## src/rtl/ifu_fetch.sv

```systemverilog
// Instruction fetch unit: owns the fetch PC, issues one word read at a time and
// hands each instruction (with its PC and fault flag) to the core over valid/ready.
module ifu_fetch #(
   parameter int unsigned     XLEN     = 32,
   parameter logic [XLEN-1:0] RESET_PC = 32'h8000_0000
) (
   input  logic            clk,
   input  logic            reset,
   output logic            mem_req_valid,
   input  logic            mem_req_ready,
   output logic [XLEN-1:0] mem_req_addr,
   input  logic            mem_rsp_valid,
   input  logic [XLEN-1:0] mem_rsp_data,
   input  logic            mem_rsp_err,
   output logic            inst_valid,
   input  logic            inst_ready,
   output logic [XLEN-1:0] inst,
   output logic [XLEN-1:0] inst_pc,
   output logic            inst_err,
   input  logic            redirect_valid,
   input  logic [XLEN-1:0] redirect_pc,
   input  logic            halt
);

   typedef enum logic [1:0] {
      S_REQ   = 2'd0,
      S_WAIT  = 2'd1,
      S_HOLD  = 2'd2,
      S_FAULT = 2'd3
   } state_t;

   state_t          state;
   state_t          state_nxt;
   logic [XLEN-1:0] pc;
   logic [XLEN-1:0] pc_nxt;
   logic            discard;
   logic            discard_nxt;
   logic [XLEN-1:0] inst_nxt;
   logic [XLEN-1:0] inst_pc_nxt;
   logic            inst_err_nxt;
   logic [XLEN-1:0] redirect_target;

   assign redirect_target = redirect_pc & ~XLEN'(3);
   assign mem_req_addr    = pc;

   // Request is gated by reset too, since the state register already sits in S_REQ during reset.
   assign mem_req_valid   = (state == S_REQ) & ~halt & ~redirect_valid & ~reset;
   assign inst_valid      = (state == S_HOLD);

   always_ff @(posedge clk or posedge reset) begin
      if (reset) begin
         state    <= S_REQ;
         pc       <= RESET_PC;
         discard  <= 1'b0;
         inst     <= '0;
         inst_pc  <= RESET_PC;
         inst_err <= 1'b0;
      end else begin
         state    <= state_nxt;
         pc       <= pc_nxt;
         discard  <= discard_nxt;
         inst     <= inst_nxt;
         inst_pc  <= inst_pc_nxt;
         inst_err <= inst_err_nxt;
      end
   end

   always_comb begin
      state_nxt    = state;
      pc_nxt       = pc;
      discard_nxt  = discard;
      inst_nxt     = inst;
      inst_pc_nxt  = inst_pc;
      inst_err_nxt = inst_err;

      if (redirect_valid) begin
         pc_nxt = redirect_target;
         // A response landing in the same cycle as the redirect is the stale one; drop it now.
         if ((state == S_WAIT) && !mem_rsp_valid) begin
            discard_nxt = 1'b1;
            state_nxt   = S_WAIT;
         end else begin
            discard_nxt = 1'b0;
            state_nxt   = S_REQ;
         end
      end else begin
         case (state)
            S_REQ: begin
               if (mem_req_valid && mem_req_ready) begin
                  state_nxt = S_WAIT;
               end
            end
            S_WAIT: begin
               if (mem_rsp_valid) begin
                  if (discard) begin
                     discard_nxt = 1'b0;
                     state_nxt   = S_REQ;
                  end else begin
                     inst_nxt     = mem_rsp_data;
                     inst_pc_nxt  = pc;
                     inst_err_nxt = mem_rsp_err;
                     state_nxt    = S_HOLD;
                  end
               end
            end
            S_HOLD: begin
               if (inst_ready) begin
                  if (inst_err) begin
                     state_nxt = S_FAULT;
                  end else begin
                     pc_nxt    = pc + XLEN'(4);
                     state_nxt = S_REQ;
                  end
               end
            end
            S_FAULT: begin
               state_nxt = S_FAULT;
            end
            default: begin
               state_nxt = S_REQ;
            end
         endcase
      end
   end

endmodule
```

## config.mk

```make
export PLATFORM = asap7
export DESIGN_NAME = ifu_fetch
export DESIGN_NICKNAME = d
export VERILOG_FILES = /design/src/rtl/ifu_fetch.sv
export SDC_FILE = /design/constraint.sdc
export NUM_CORES = 1
export LEC_CHECK = 0
export BUFFER_PORTS_ARGS = -buffer_cell BUFx2_ASAP7_75t_R
export CAP_MARGIN = 20
export CELL_PAD_IN_SITES_DETAIL_PLACEMENT = 2
export CELL_PAD_IN_SITES_GLOBAL_PLACEMENT = 2
export CORE_MARGIN = 1
export CORE_UTILIZATION = 34
export CORNER = BC
export DETAILED_ROUTE_END_ITERATION = 10
export GPL_ROUTABILITY_DRIVEN = 0
export PLACE_DENSITY_LB_ADDON = 0.15
export SETUP_SLACK_MARGIN = 2.0
export SYNTH_ARGS = -nofsm -noshare
export SYNTH_HDL_FRONTEND = slang
export SYNTH_SLANG_ARGS = --single-unit
```

## constraint.sdc

```tcl
# times in ps, capacitances in fF
create_clock -name clk -period 790 [get_ports clk]
set_input_delay 237 -clock clk [delete_from_list [all_inputs] [get_ports clk]]
set_output_delay 237 -clock clk [all_outputs]
set_load 10 [all_outputs]
```

# Word level (Yosys, flattened, before mapping)
# Cells that the tools add are included.
op_classes:
  add_sub_neg: 1
  eq_ne: 7
  muxes: 16
  n_bitwise: 7
  n_reduce_logical: 12
ops:
  columns: ["op", "count"]
  rows:
  - ["$mux W32", 4]
  - ["$add A32 B3 Y32 const B", 1]
  - ["$mux W2", 6]
  - ["$pmux W2 S4", 1]
  - ["$reduce_bool A2 Y1", 4]
  - ["$reduce_and A3 Y1", 2]
  - ["$mux W1", 5]
  - ["$eq A2 B2 Y1 const B", 2]
  - ["$not A1 Y1", 4]
  - ["$reduce_and A4 Y1", 1]
  - ["$and A1 B1 Y1", 3]
  - ["$ne A3 B1 Y1 const B", 1]
  - ["$ne A3 B2 Y1 const B", 1]
  - ["$ne A3 B3 Y1 const B", 1]
  - ["$eq A2 B1 Y1 const B", 1]
  - ["$logic_and A1 B1 Y1", 2]
  - ["$logic_not A2 Y1", 1]
  - ["$ne A2 B1 Y1 const B", 1]
  - ["$reduce_and A2 Y1", 1]
  - ["$logic_not A1 Y1", 1]
totals:
  register_bits: 100
  in_bits: 72
  out_inout_bits: 99

# Longest topological paths before layout
# Gate-level depths: netlist of the first run.
logic_depth:
  depth_word: 8
  ltp_mapped: 7
  depth_no_buf: 5

# Worst setup path after synthesis of the first run
# OpenSTA, ideal clock, no wires.
synth_path:
  path_type: "in2out"
  start: "in reset"
  end: "out mem_req_valid"
  arrival_ps: 513.7
  t_required_ps: 553.0
  setup_slack_ps: 39.3
  stages: 2
  cell_sequence: "INVx1 AND5x1"
synth_via:
  elab_chain_len: 2
synth_lines:
  columns: ["item", "line", "text"]
  rows:
  - ["start: declaration", "8", "input logic reset,"]
  - ["$not A1 Y1", "47", "assign mem_req_valid = (state == S_REQ) & ~halt & ~redirect_valid & ~reset;"]
  - ["$and A1 B1 Y1", "47", null]
  - ["end: declaration", "9", "output logic mem_req_valid,"]
# Every way passes these cells.

# Worst setup path in the final report of the first run
layout_path:
  start: "in redirect_valid"
  end: "out mem_req_valid"
layout_via:
  elab_chain_len: 3
layout_lines:
  columns: ["item", "line", "text"]
  rows:
  - ["start: declaration", "20", "input logic redirect_valid,"]
  - ["$not A1 Y1 (no line)", null, null]
  - ["$and A1 B1 Y1 (2 in a row)", "47", null]
# Every way passes these cells.

==> results.yml, run 1 <==
outcome:
  status: "finished clean"
sta:
  fin_tns_setup_ps: 0
  finalHoldViolCount: 0
  slew_violations: 0
  max_slew_margin_pct: 34.2
  period_needed_ps: 610
  tightest_slew_ps: 211
  rsz0062_at_grt: "false"
  finClkSkew_ps: 3.72
  finalCritPeriodShare_pct: 77.3
  fmax_ghz: 1.64
  setup_viol: 0
setup_path:
  required_ps: 553
  max_stage_delay_ps: 43
  cp.buffers_inverters: 3
  cp_data_arrival_time_ps: 373
  start_kind: "primary input"
  worstPathMaxFanout: 39
  path_class: "in2out"
  path_depth: 4
  worst-r2r-cell-count: 3
  slowest_stage: "BUFx2"
  critical-path-top-delay-family: "buffers and inverters"
  crit_top_cell: "BUFx2"
  endpoint_kind: "output pin"
  timing.critical_path.cells: "BUFx2 -> INVx1 -> AND5x1 -> BUFx2"
cts:
  tritoncts: "built"
  postCtsSetupBuffers: 0
  cts.path.max_buffers: 2
  cts.sinks: 96
  cts_max_level: 3
  post_cts_resized: 0
  clkTransAtPathRegs_ps: 22
  cts_made_buffers: 9
  insertion_delay_ps: 50
  cts_root_buffer: "BUFx4"
  cts_hold_buf: 0
floorplanning:
  coreArea_um2: 213
  ios: 171
  rows: 54
  die_x_um: 16.7
  initial_core_util_pct: 34.4
  dieArea_um2: 279
  die_h_um: 16.7
detailed_routing:
  drt_wl_total_mm: 1.98
  drc_errors: 0
  wl_m2_um: 783
  route.m3.wl_um: 956
  dr_total_vias: 5712
  avgRoutedWirePerCell_um: 2.25
  dr_wl_m4_um: 141
  vias_per_cell: 6.50
  drt_iter0_drc: 77
  drt_first_pass_iters: 3
  ant_nets: 0
logic_synthesis:
  yosysWarnings: 1
  syn_inst: 527
  ys_seq_area_share_pct: 49.6
  yosys_register_bits: 96
  avgSynthCellArea_um2: 0.139
  ys_types: 27
  syn_area_um2: 73.4
final_layout:
  fin_cells: 879
  final_cell_mix: "BUFx2, INVx1, DFFASRHQNx1, TIEHIx1, OA21x2"
  fillerInstances: 1437
  fin_nets: 838
  diodes: 0
  mostFrequentLayoutCell: "BUFx2"
  areaGrowthSynthToFinish_pct: 26.0
  drive_above_1_share_pct: 41.2
flow_run:
  max-cap-violations: 0
place:
  place_inst: 862
  io_buffers: 164
  hpwl_mm: 1.37
power_and_ir_drop:
  irDropWorstVdd_v: 0.00217
  p_leak_nw: 41.6
  p_per_area_nw_per_um2: 10800
grt:
  grt_max_degree: 71
  track_usage_pct: 8.51
  first_global_vias: 5787
  grt_pass1_wl_mm: 3.05
  grt-ovfl-total: 0
hold_path:
  hold-path-cell-count: 2
  worstHoldPathType: "reg2reg"
-- worst paths after layout --
check                                       from               end  slack [ps]
worst min-delay path            mem_req_addr[29]       inst_pc[29]          54
worst max-delay path              redirect_valid     mem_req_valid         180
max in group asynchronous                  reset  mem_req_addr[31]         464
worst min register to register  mem_req_addr[29]       inst_pc[29]          54
min in group asynchronous                  reset           inst[7]         207
worst max register to register           discard       inst_pc[17]         471
-- cells by family (layout without fill, tap and decap cells) --
logic type                Yosys count  in the layout  synth area share (%)
AOI/OAI and AO/OA                 185            185                  25.1
xor gates and xnor gates           18             18                  4.17
buffers and inverters             141            287                  10.1
DFF                                96             96                  49.6
other                               2            100                 0.119
and+or+nand+nor                    85             85                  10.9
-- sequential cells by signal, indices dropped and copies added, names as in the netlist --
register	count
inst_err	1
state	2
inst_pc	30
inst	32
discard	1
mem_req_addr	30
-- per-stage QoR --
stage / utilization (%) / hold slack [ps] / setup WS, ps / power, W / area, um^2
after detailed placement: 42.3 / 56.8 / 154 / 0.000884 / 90.2
after global routing: 43.3 / 58.0 / 172 / 0.00103 / 92.5
after CTS: 43.2 / 55.1 / 181 / 0.00100 / 92.1
after floorplan: - / 53.8 / 39.3 / 0.000777 / 77.7
after global placement: 42.3 / 56.2 / 157 / 0.000877 / 90.2
final: 43.3 / 54.1 / 180 / 0.000997 / 92.5
-- cell type report --
cell class	instances	area [um^2]	share of cell area (%)
clock buffer	13	1.69	1.83
clock inverter	3	0.248	0.268
inverter	103	4.52	4.89
multi-input combinational	288	29.6	32.0
sequential	96	36.4	39.4
tap	108	3.15	3.41
tie	100	4.37	4.73
timing repair buffer	168	12.5	13.6
-- tightest hold or removal path: stages, from the launching register on --
cell and delay [ps]:
DFFASRHQNx1 45, INVx1 9, OA21x2 17
-- cells in the mapped netlist --
cell type | instances | area [um^2]
BUFx3 | 3 | 0.262
OAI21x1 | 4 | 0.467
AO21x1 | 75 | 6.56
AND5x1 | 1 | 0.117
OA211x2 | 7 | 0.816
AND3x1 | 3 | 0.262
AO32x1 | 3 | 0.350
TIEHIx1 | 1 | 0.0437
AND2x2 | 5 | 0.437
OA21x2 | 86 | 8.78
NOR2x1 | 5 | 0.437
OR4x1 | 10 | 1.02
AO22x1 | 5 | 0.656
OR3x1 | 18 | 1.57
DFFASRHQNx1 | 96 | 36.4
BUFx2 | 34 | 2.48
INVx1 | 103 | 4.51
BUFx6f | 1 | 0.146
OR5x1 | 13 | 1.52
AOI21x1 | 2 | 0.233
OA22x2 | 1 | 0.146
OR2x2 | 25 | 2.19
XNOR2x2 | 6 | 0.962
TIELOx1 | 1 | 0.0437
OA31x2 | 2 | 0.437
XNOR2x1 | 12 | 2.10
NAND2x1 | 5 | 0.437
-- per-layer routing --
layer	up-vias	global-route usage, %	share of wire, %
M1	2086	-	-
M2	3250	18.6	40
M3	284	17.2	48
M4	92	2.60	7.1
M5	0	3.25	4.9
M6	0	0	0
M7	-	0	0
-- report_power, final --
part | leakage, nW | switching [W] | internal (W)
Sequential | 11.5 | 0.0000262 | 0.000275
Clock | 1.59 | 0.0000645 | 0.0000569
Combinational | 28.6 | 0.000376 | 0.000199
Power figures use the tool's default switching activity.
==> inputs of run 2 (changes only) <==
--- a/config.mk
+++ b/config.mk
@@ -10,7 +10,7 @@
 export CELL_PAD_IN_SITES_DETAIL_PLACEMENT = 2
 export CELL_PAD_IN_SITES_GLOBAL_PLACEMENT = 2
 export CORE_MARGIN = 1
-export CORE_UTILIZATION = 34
+export CORE_UTILIZATION = 30
 export CORNER = BC
 export DETAILED_ROUTE_END_ITERATION = 10
 export GPL_ROUTABILITY_DRIVEN = 0
==> constraint.sdc (replaced) <==
# times in ps, capacitances in fF
create_clock -name clk -period 550 [get_ports clk]
set_input_delay 165 -clock clk [delete_from_list [all_inputs] [get_ports clk]]
set_output_delay 165 -clock clk [all_outputs]
set_load 10 [all_outputs]
==> run 2 against run 1 <==
  * Via count rose by 0.26%
  * Critical path type unchanged
  * Global-route usage fell by 0.29 points
  * Core utilization fell by 4.6 points
  * Non-clock buffer count rose by 3
  * Critical endpoint unchanged
  * Worst setup slack got worse by 43 ps
  * Critical path depth did not move
  * Die area rose by 12%
  * Total power rose by 44%
  * Final cell count rose by 1.0%
  * Cell area rose by 0.58%
  * Hold slack improved by 0.98 ps
==> results.yml, run 2 (same netlist as run 1, synthesis figures left out) <==
final_layout:
  drive_above_1_share_pct: 41.5
  fin_nets: 841
  top_register: "inst"
  largest_register_ffs: 32
  mostFrequentLayoutCell: "BUFx2"
  diodes: 0
  areaGrowthSynthToFinish_pct: 26.8
  final_cell_mix: "BUFx2, INVx1, DFFASRHQNx1, TIEHIx1, OA21x2"
cts:
  cts.path.max_buffers: 2
  cts.sinks: 96
  insertion_delay_ps: 51
  clkTransAtPathRegs_ps: 22
  post_cts_resized: 0
  cts_max_level: 3
  postCtsSetupBuffers: 0
  cts_root_buffer: "BUFx4"
  cts_hold_buf: 0
  tritoncts: "built"
  cts_made_buffers: 9
hold_path:
  whs_endpoint: "inst_pc[26]"
  hold-path-cell-count: 2
  worstHoldPathType: "reg2reg"
  hp-start: "mem_req_addr[26]"
setup_path:
  reg2reg_to: "mem_req_addr[14]"
  worstPathMaxFanout: 2
  ff2ff_setup_slack_ps: 253
  required_ps: 385
  endpoint_kind: "output pin"
  start_kind: "primary input"
  worst-r2r-cell-count: 5
  cp_data_arrival_time_ps: 248
  r2r-start: "state[0]"
  path_class: "in2out"
floorplanning:
  initial_core_util_pct: 30.5
  die_x_um: 17.6
  ios: 171
  rows: 57
  die_h_um: 17.6
  coreArea_um2: 240
  dieArea_um2: 311
place:
  dp_slack_ps: 136
  io_buffers: 164
  hpwl_mm: 1.45
sta:
  max_slew_margin_pct: 31.9
  fmax_ghz: 2.42
  finalHoldViolCount: 0
  fin_tns_setup_ps: 0
  tightest_slew_ps: 218
  timing.final.ws_setup_ps: 137
  setup_viol: 0
  rsz0062_at_grt: "false"
  fin_hold_ws_ps: 55.0
  period_needed_ps: 413
  finalCritPeriodShare_pct: 75.1
  slew_violations: 0
  finClkSkew_ps: 4.80
detailed_routing:
  dr_wl_m4_um: 177
  avgRoutedWirePerCell_um: 2.36
  route.m3.wl_mm: 1.01
  drt_first_pass_iters: 3
  drt_wl_total_mm: 2.10
  vias_per_cell: 6.45
  highest_layer: "M5"
  wl_m2_um: 812
  dr_total_vias: 5727
  drc_errors: 0
  drt_iter0_drc: 148
  ant_nets: 0
power_and_ir_drop:
  p_leak_nw: 41.9
  irDropWorstVdd_v: 0.00381
  p_per_area_nw_per_um2: 15500
grt:
  first_global_vias: 5866
  grt-ovfl-total: 0
  grt_pass1_wl_mm: 3.18
  grt_max_degree: 97
  track_usage_pct: 8.21
flow_run:
  max-cap-violations: 0
outcome:
  status: "finished clean"
run 2: worst max-delay path by stage:
stage / cells past startpoint / end / slack (ps) / from
final: 4 / mem_req_valid / 137 / redirect_valid
after global routing: 4 / mem_req_valid / 134 / redirect_valid
after CTS: 4 / mem_req_valid / 136 / redirect_valid
after detailed placement: 4 / mem_req_valid / 136 / redirect_valid
after global placement: 4 / mem_req_valid / 137 / redirect_valid
after floorplan: 2 / mem_req_valid / 51 / reset
run 2: metrics by stage:
stage	instance area, um^2	util, %	instances	power [W]
after floorplan	77.7	-	625	0.00111
after global placement	90.8	37.8	872	0.00127
after detailed placement	90.8	37.8	872	0.00127
after CTS	93.0	38.7	888	0.00145
after global routing	93.0	38.7	888	0.00148
final	93.0	38.7	888	0.00144
run 2: cell type report:
type | count | area, um^2
well taps | 114 | 3.32
clock buffers | 12 | 1.62
inverters | 103 | 4.52
repair buffers | 171 | 12.6
multi-input cells | 288 | 29.6
clock inverters | 4 | 0.598
flip-flops and latches | 96 | 36.4
fillers | 1521 | 147
tie cells | 100 | 4.37
run 2: worst max-delay path, stage by stage:
cell and delay [ps]:
BUFx2 13, INVx1 11, AND5x1 30, BUFx2 27
run 2: routing by layer:
layer  GRT usage [%]  vias up
M5              2.72        0
M1                 -     2097
M7                 0        -
M6                 0        0
M3              16.8      293
M2              18.1     3251
M4              2.52       86
run 2: power by group:
part | leakage, nW | total [W] | internal (W) | switching (W)
clock network | 1.66 | 0.000180 | 0.0000819 | 0.0000982
registers | 11.5 | 0.000432 | 0.000395 | 0.0000373
logic | 28.7 | 0.000827 | 0.000286 | 0.000542
==> inputs of run 3 (changes only) <==
--- a/config.mk
+++ b/config.mk
@@ -10,7 +10,7 @@
 export CELL_PAD_IN_SITES_DETAIL_PLACEMENT = 2
 export CELL_PAD_IN_SITES_GLOBAL_PLACEMENT = 2
 export CORE_MARGIN = 1
-export CORE_UTILIZATION = 30
+export CORE_UTILIZATION = 34
 export CORNER = BC
 export DETAILED_ROUTE_END_ITERATION = 10
 export GPL_ROUTABILITY_DRIVEN = 0
==> constraint.sdc (replaced) <==
# times in ps, capacitances in fF
create_clock -name clk -period 430 [get_ports clk]
set_input_delay 129 -clock clk [delete_from_list [all_inputs] [get_ports clk]]
set_output_delay 129 -clock clk [all_outputs]
set_load 10 [all_outputs]
==> run 3 against run 2 <==
  * Combinational power is 28% higher
  * Sequential power is 28% higher
  * First-iteration DRC count is 51% lower
  * Largest power group unchanged
  * Total power is 27% higher
  * Via count is 0.56% higher
  * Critical path type unchanged
==> results.yml, run 3 (same netlist as run 1, synthesis figures left out) <==
floorplanning:
  dieArea_um2: 279
  rows: 54
  die_x_um: 16.7
  coreArea_um2: 213
  initial_core_util_pct: 34.4
  ios: 171
  die_h_um: 16.7
final_layout:
  fin_cells: 882
  final_cell_mix: "BUFx2, INVx1, DFFASRHQNx1, TIEHIx1, OA21x2"
  utilization_pct: 43.5
  regArea_um2: 36.4
  fin_nets: 841
  diodes: 0
  top_register: "inst"
  drive_above_1_share_pct: 41.5
  fillerInstances: 1412
  multi_input_area_um2: 29.6
  largest_register_ffs: 32
  areaGrowthSynthToFinish_pct: 26.4
  mostFrequentLayoutCell: "BUFx2"
power_and_ir_drop:
  p_leak_nw: 41.9
  irDropWorstVdd_v: 0.00435
  p_per_area_nw_per_um2: 19700
  design_power_total_w: 0.00183
setup_path:
  cp.buffers_inverters: 3
  crit_top_cell: "BUFx2"
  required_ps: 301
  max_stage_delay_ps: 30
  path_class: "in2out"
  critical-path-top-delay-family: "buffers and inverters"
  timing.critical_path.cells: "BUFx2 -> INVx1 -> AND5x1 -> BUFx2"
  cp_data_arrival_time_ps: 212
  start_kind: "primary input"
  endpoint_kind: "output pin"
  worstPathMaxFanout: 2
  slowest_stage: "AND5x1"
hold_path:
  worstHoldPathType: "reg2reg"
cts:
  clkTransAtPathRegs_ps: 23
  cts_root_buffer: "BUFx4"
  cts_made_buffers: 9
  cts.path.max_buffers: 2
  cts_max_level: 3
  postCtsSetupBuffers: 0
  cts_hold_buf: 0
  post_cts_resized: 0
  cts.sinks: 96
  tritoncts: "built"
  insertion_delay_ps: 50
place:
  hpwl_mm: 1.40
  io_buffers: 164
  place_inst: 866
grt:
  track_usage_pct: 8.70
  grt_pass1_wl_mm: 3.10
  grt_max_degree: 97
  first_global_vias: 5880
  grt-ovfl-total: 0
detailed_routing:
  dr_total_vias: 5759
  avgRoutedWirePerCell_um: 2.25
  drt_iter0_drc: 73
  drt_first_pass_iters: 4
  drt_wl_total_mm: 1.98
  drc_errors: 0
  ant_nets: 0
  vias_per_cell: 6.53
sta:
  tightest_slew_ps: 142
  finClkSkew_ps: 4.19
  rsz0062_at_grt: "false"
  slew_violations: 0
  finalHoldViolCount: 0
  fin_hold_ws_ps: 55.5
  fin_tns_setup_ps: 0
  period_needed_ps: 341
  setup_viol: 0
  finalCritPeriodShare_pct: 79.3
  max_slew_margin_pct: 55.5
  fmax_ghz: 2.93
outcome:
  status: "finished clean"
flow_run:
  max-cap-violations: 0
## run 3: cell types whose count changed in the layout (fill, tap and decap cells not counted)
cell / before / now
BUFx12: 3 / 2
BUFx2: 164 / 165
BUFx3: 6 / 5
BUFx6f: 1 / 2
INVx3: 2 / 1
INVx5: 1 / 2
## run 3: through the flow
stage | instance area (um^2) | setup slack [ps]
5_1_grt | 92.8 | 86.8
2_1_floorplan | 77.7 | 3.17
3_5_place_dp | 90.7 | 87.0
6_report | 92.8 | 88.8
3_3_place_gp | 90.7 | 88.5
4_1_cts | 92.8 | 89.1
## run 3: tightest hold or removal path, delay by kind of cell, from the launching register on
| kind | cells | cell delay [ps] |
|---|---|---|
| buffers and inverters | 1 | 12 |
| flip-flops | 1 | 42 |
| AO/OA/AOI/OAI | 1 | 18 |
## run 3: per-layer routing
metal,wire length (um),track usage (%),vias to the layer above
M7,0,0,-
M6,0,0,0
M5,97,3.21,0
M4,123,2.37,107
M3,1000,18.5,265
M2,758,18.3,3292
M1,-,-,2095
## run 3: power breakdown
group | switching [W] | internal (W) | leakage (nW)
logic | 0.000690 | 0.000366 | 28.9
clock network | 0.000126 | 0.0000927 | 1.51
registers | 0.0000479 | 0.000505 | 11.5
total | 0.000863 | 0.000963 | 41.9
## run 3: worst paths after layout
| check | startpoint | cells past startpoint | slack (ps) | end |
|---|---|---|---|---|
| min in group asynchronous | reset | 3 | 111 | inst_err |
| hold reg to reg | mem_req_addr[26] | 2 | 55 | inst_pc[26] |
| max in group asynchronous | reset | 3 | 267 | inst_pc[31] |
| hold / removal | mem_req_addr[26] | 2 | 55 | inst_pc[26] |
| setup reg to reg | state[0] | 6 | 172 | mem_req_addr[17] |
| setup / recovery | redirect_valid | 4 | 89 | mem_req_valid |
## run 3: cell type report
cell class                 count  share of cell area (%)
sequential                    96                    39.2
multi-input combinational    288                    31.9
timing repair buffer         171                    13.7
inverter                     103                    4.87
tie                          100                    4.72
tap                          108                    3.40
clock buffer                  12                    1.57
clock inverter                 4                   0.676
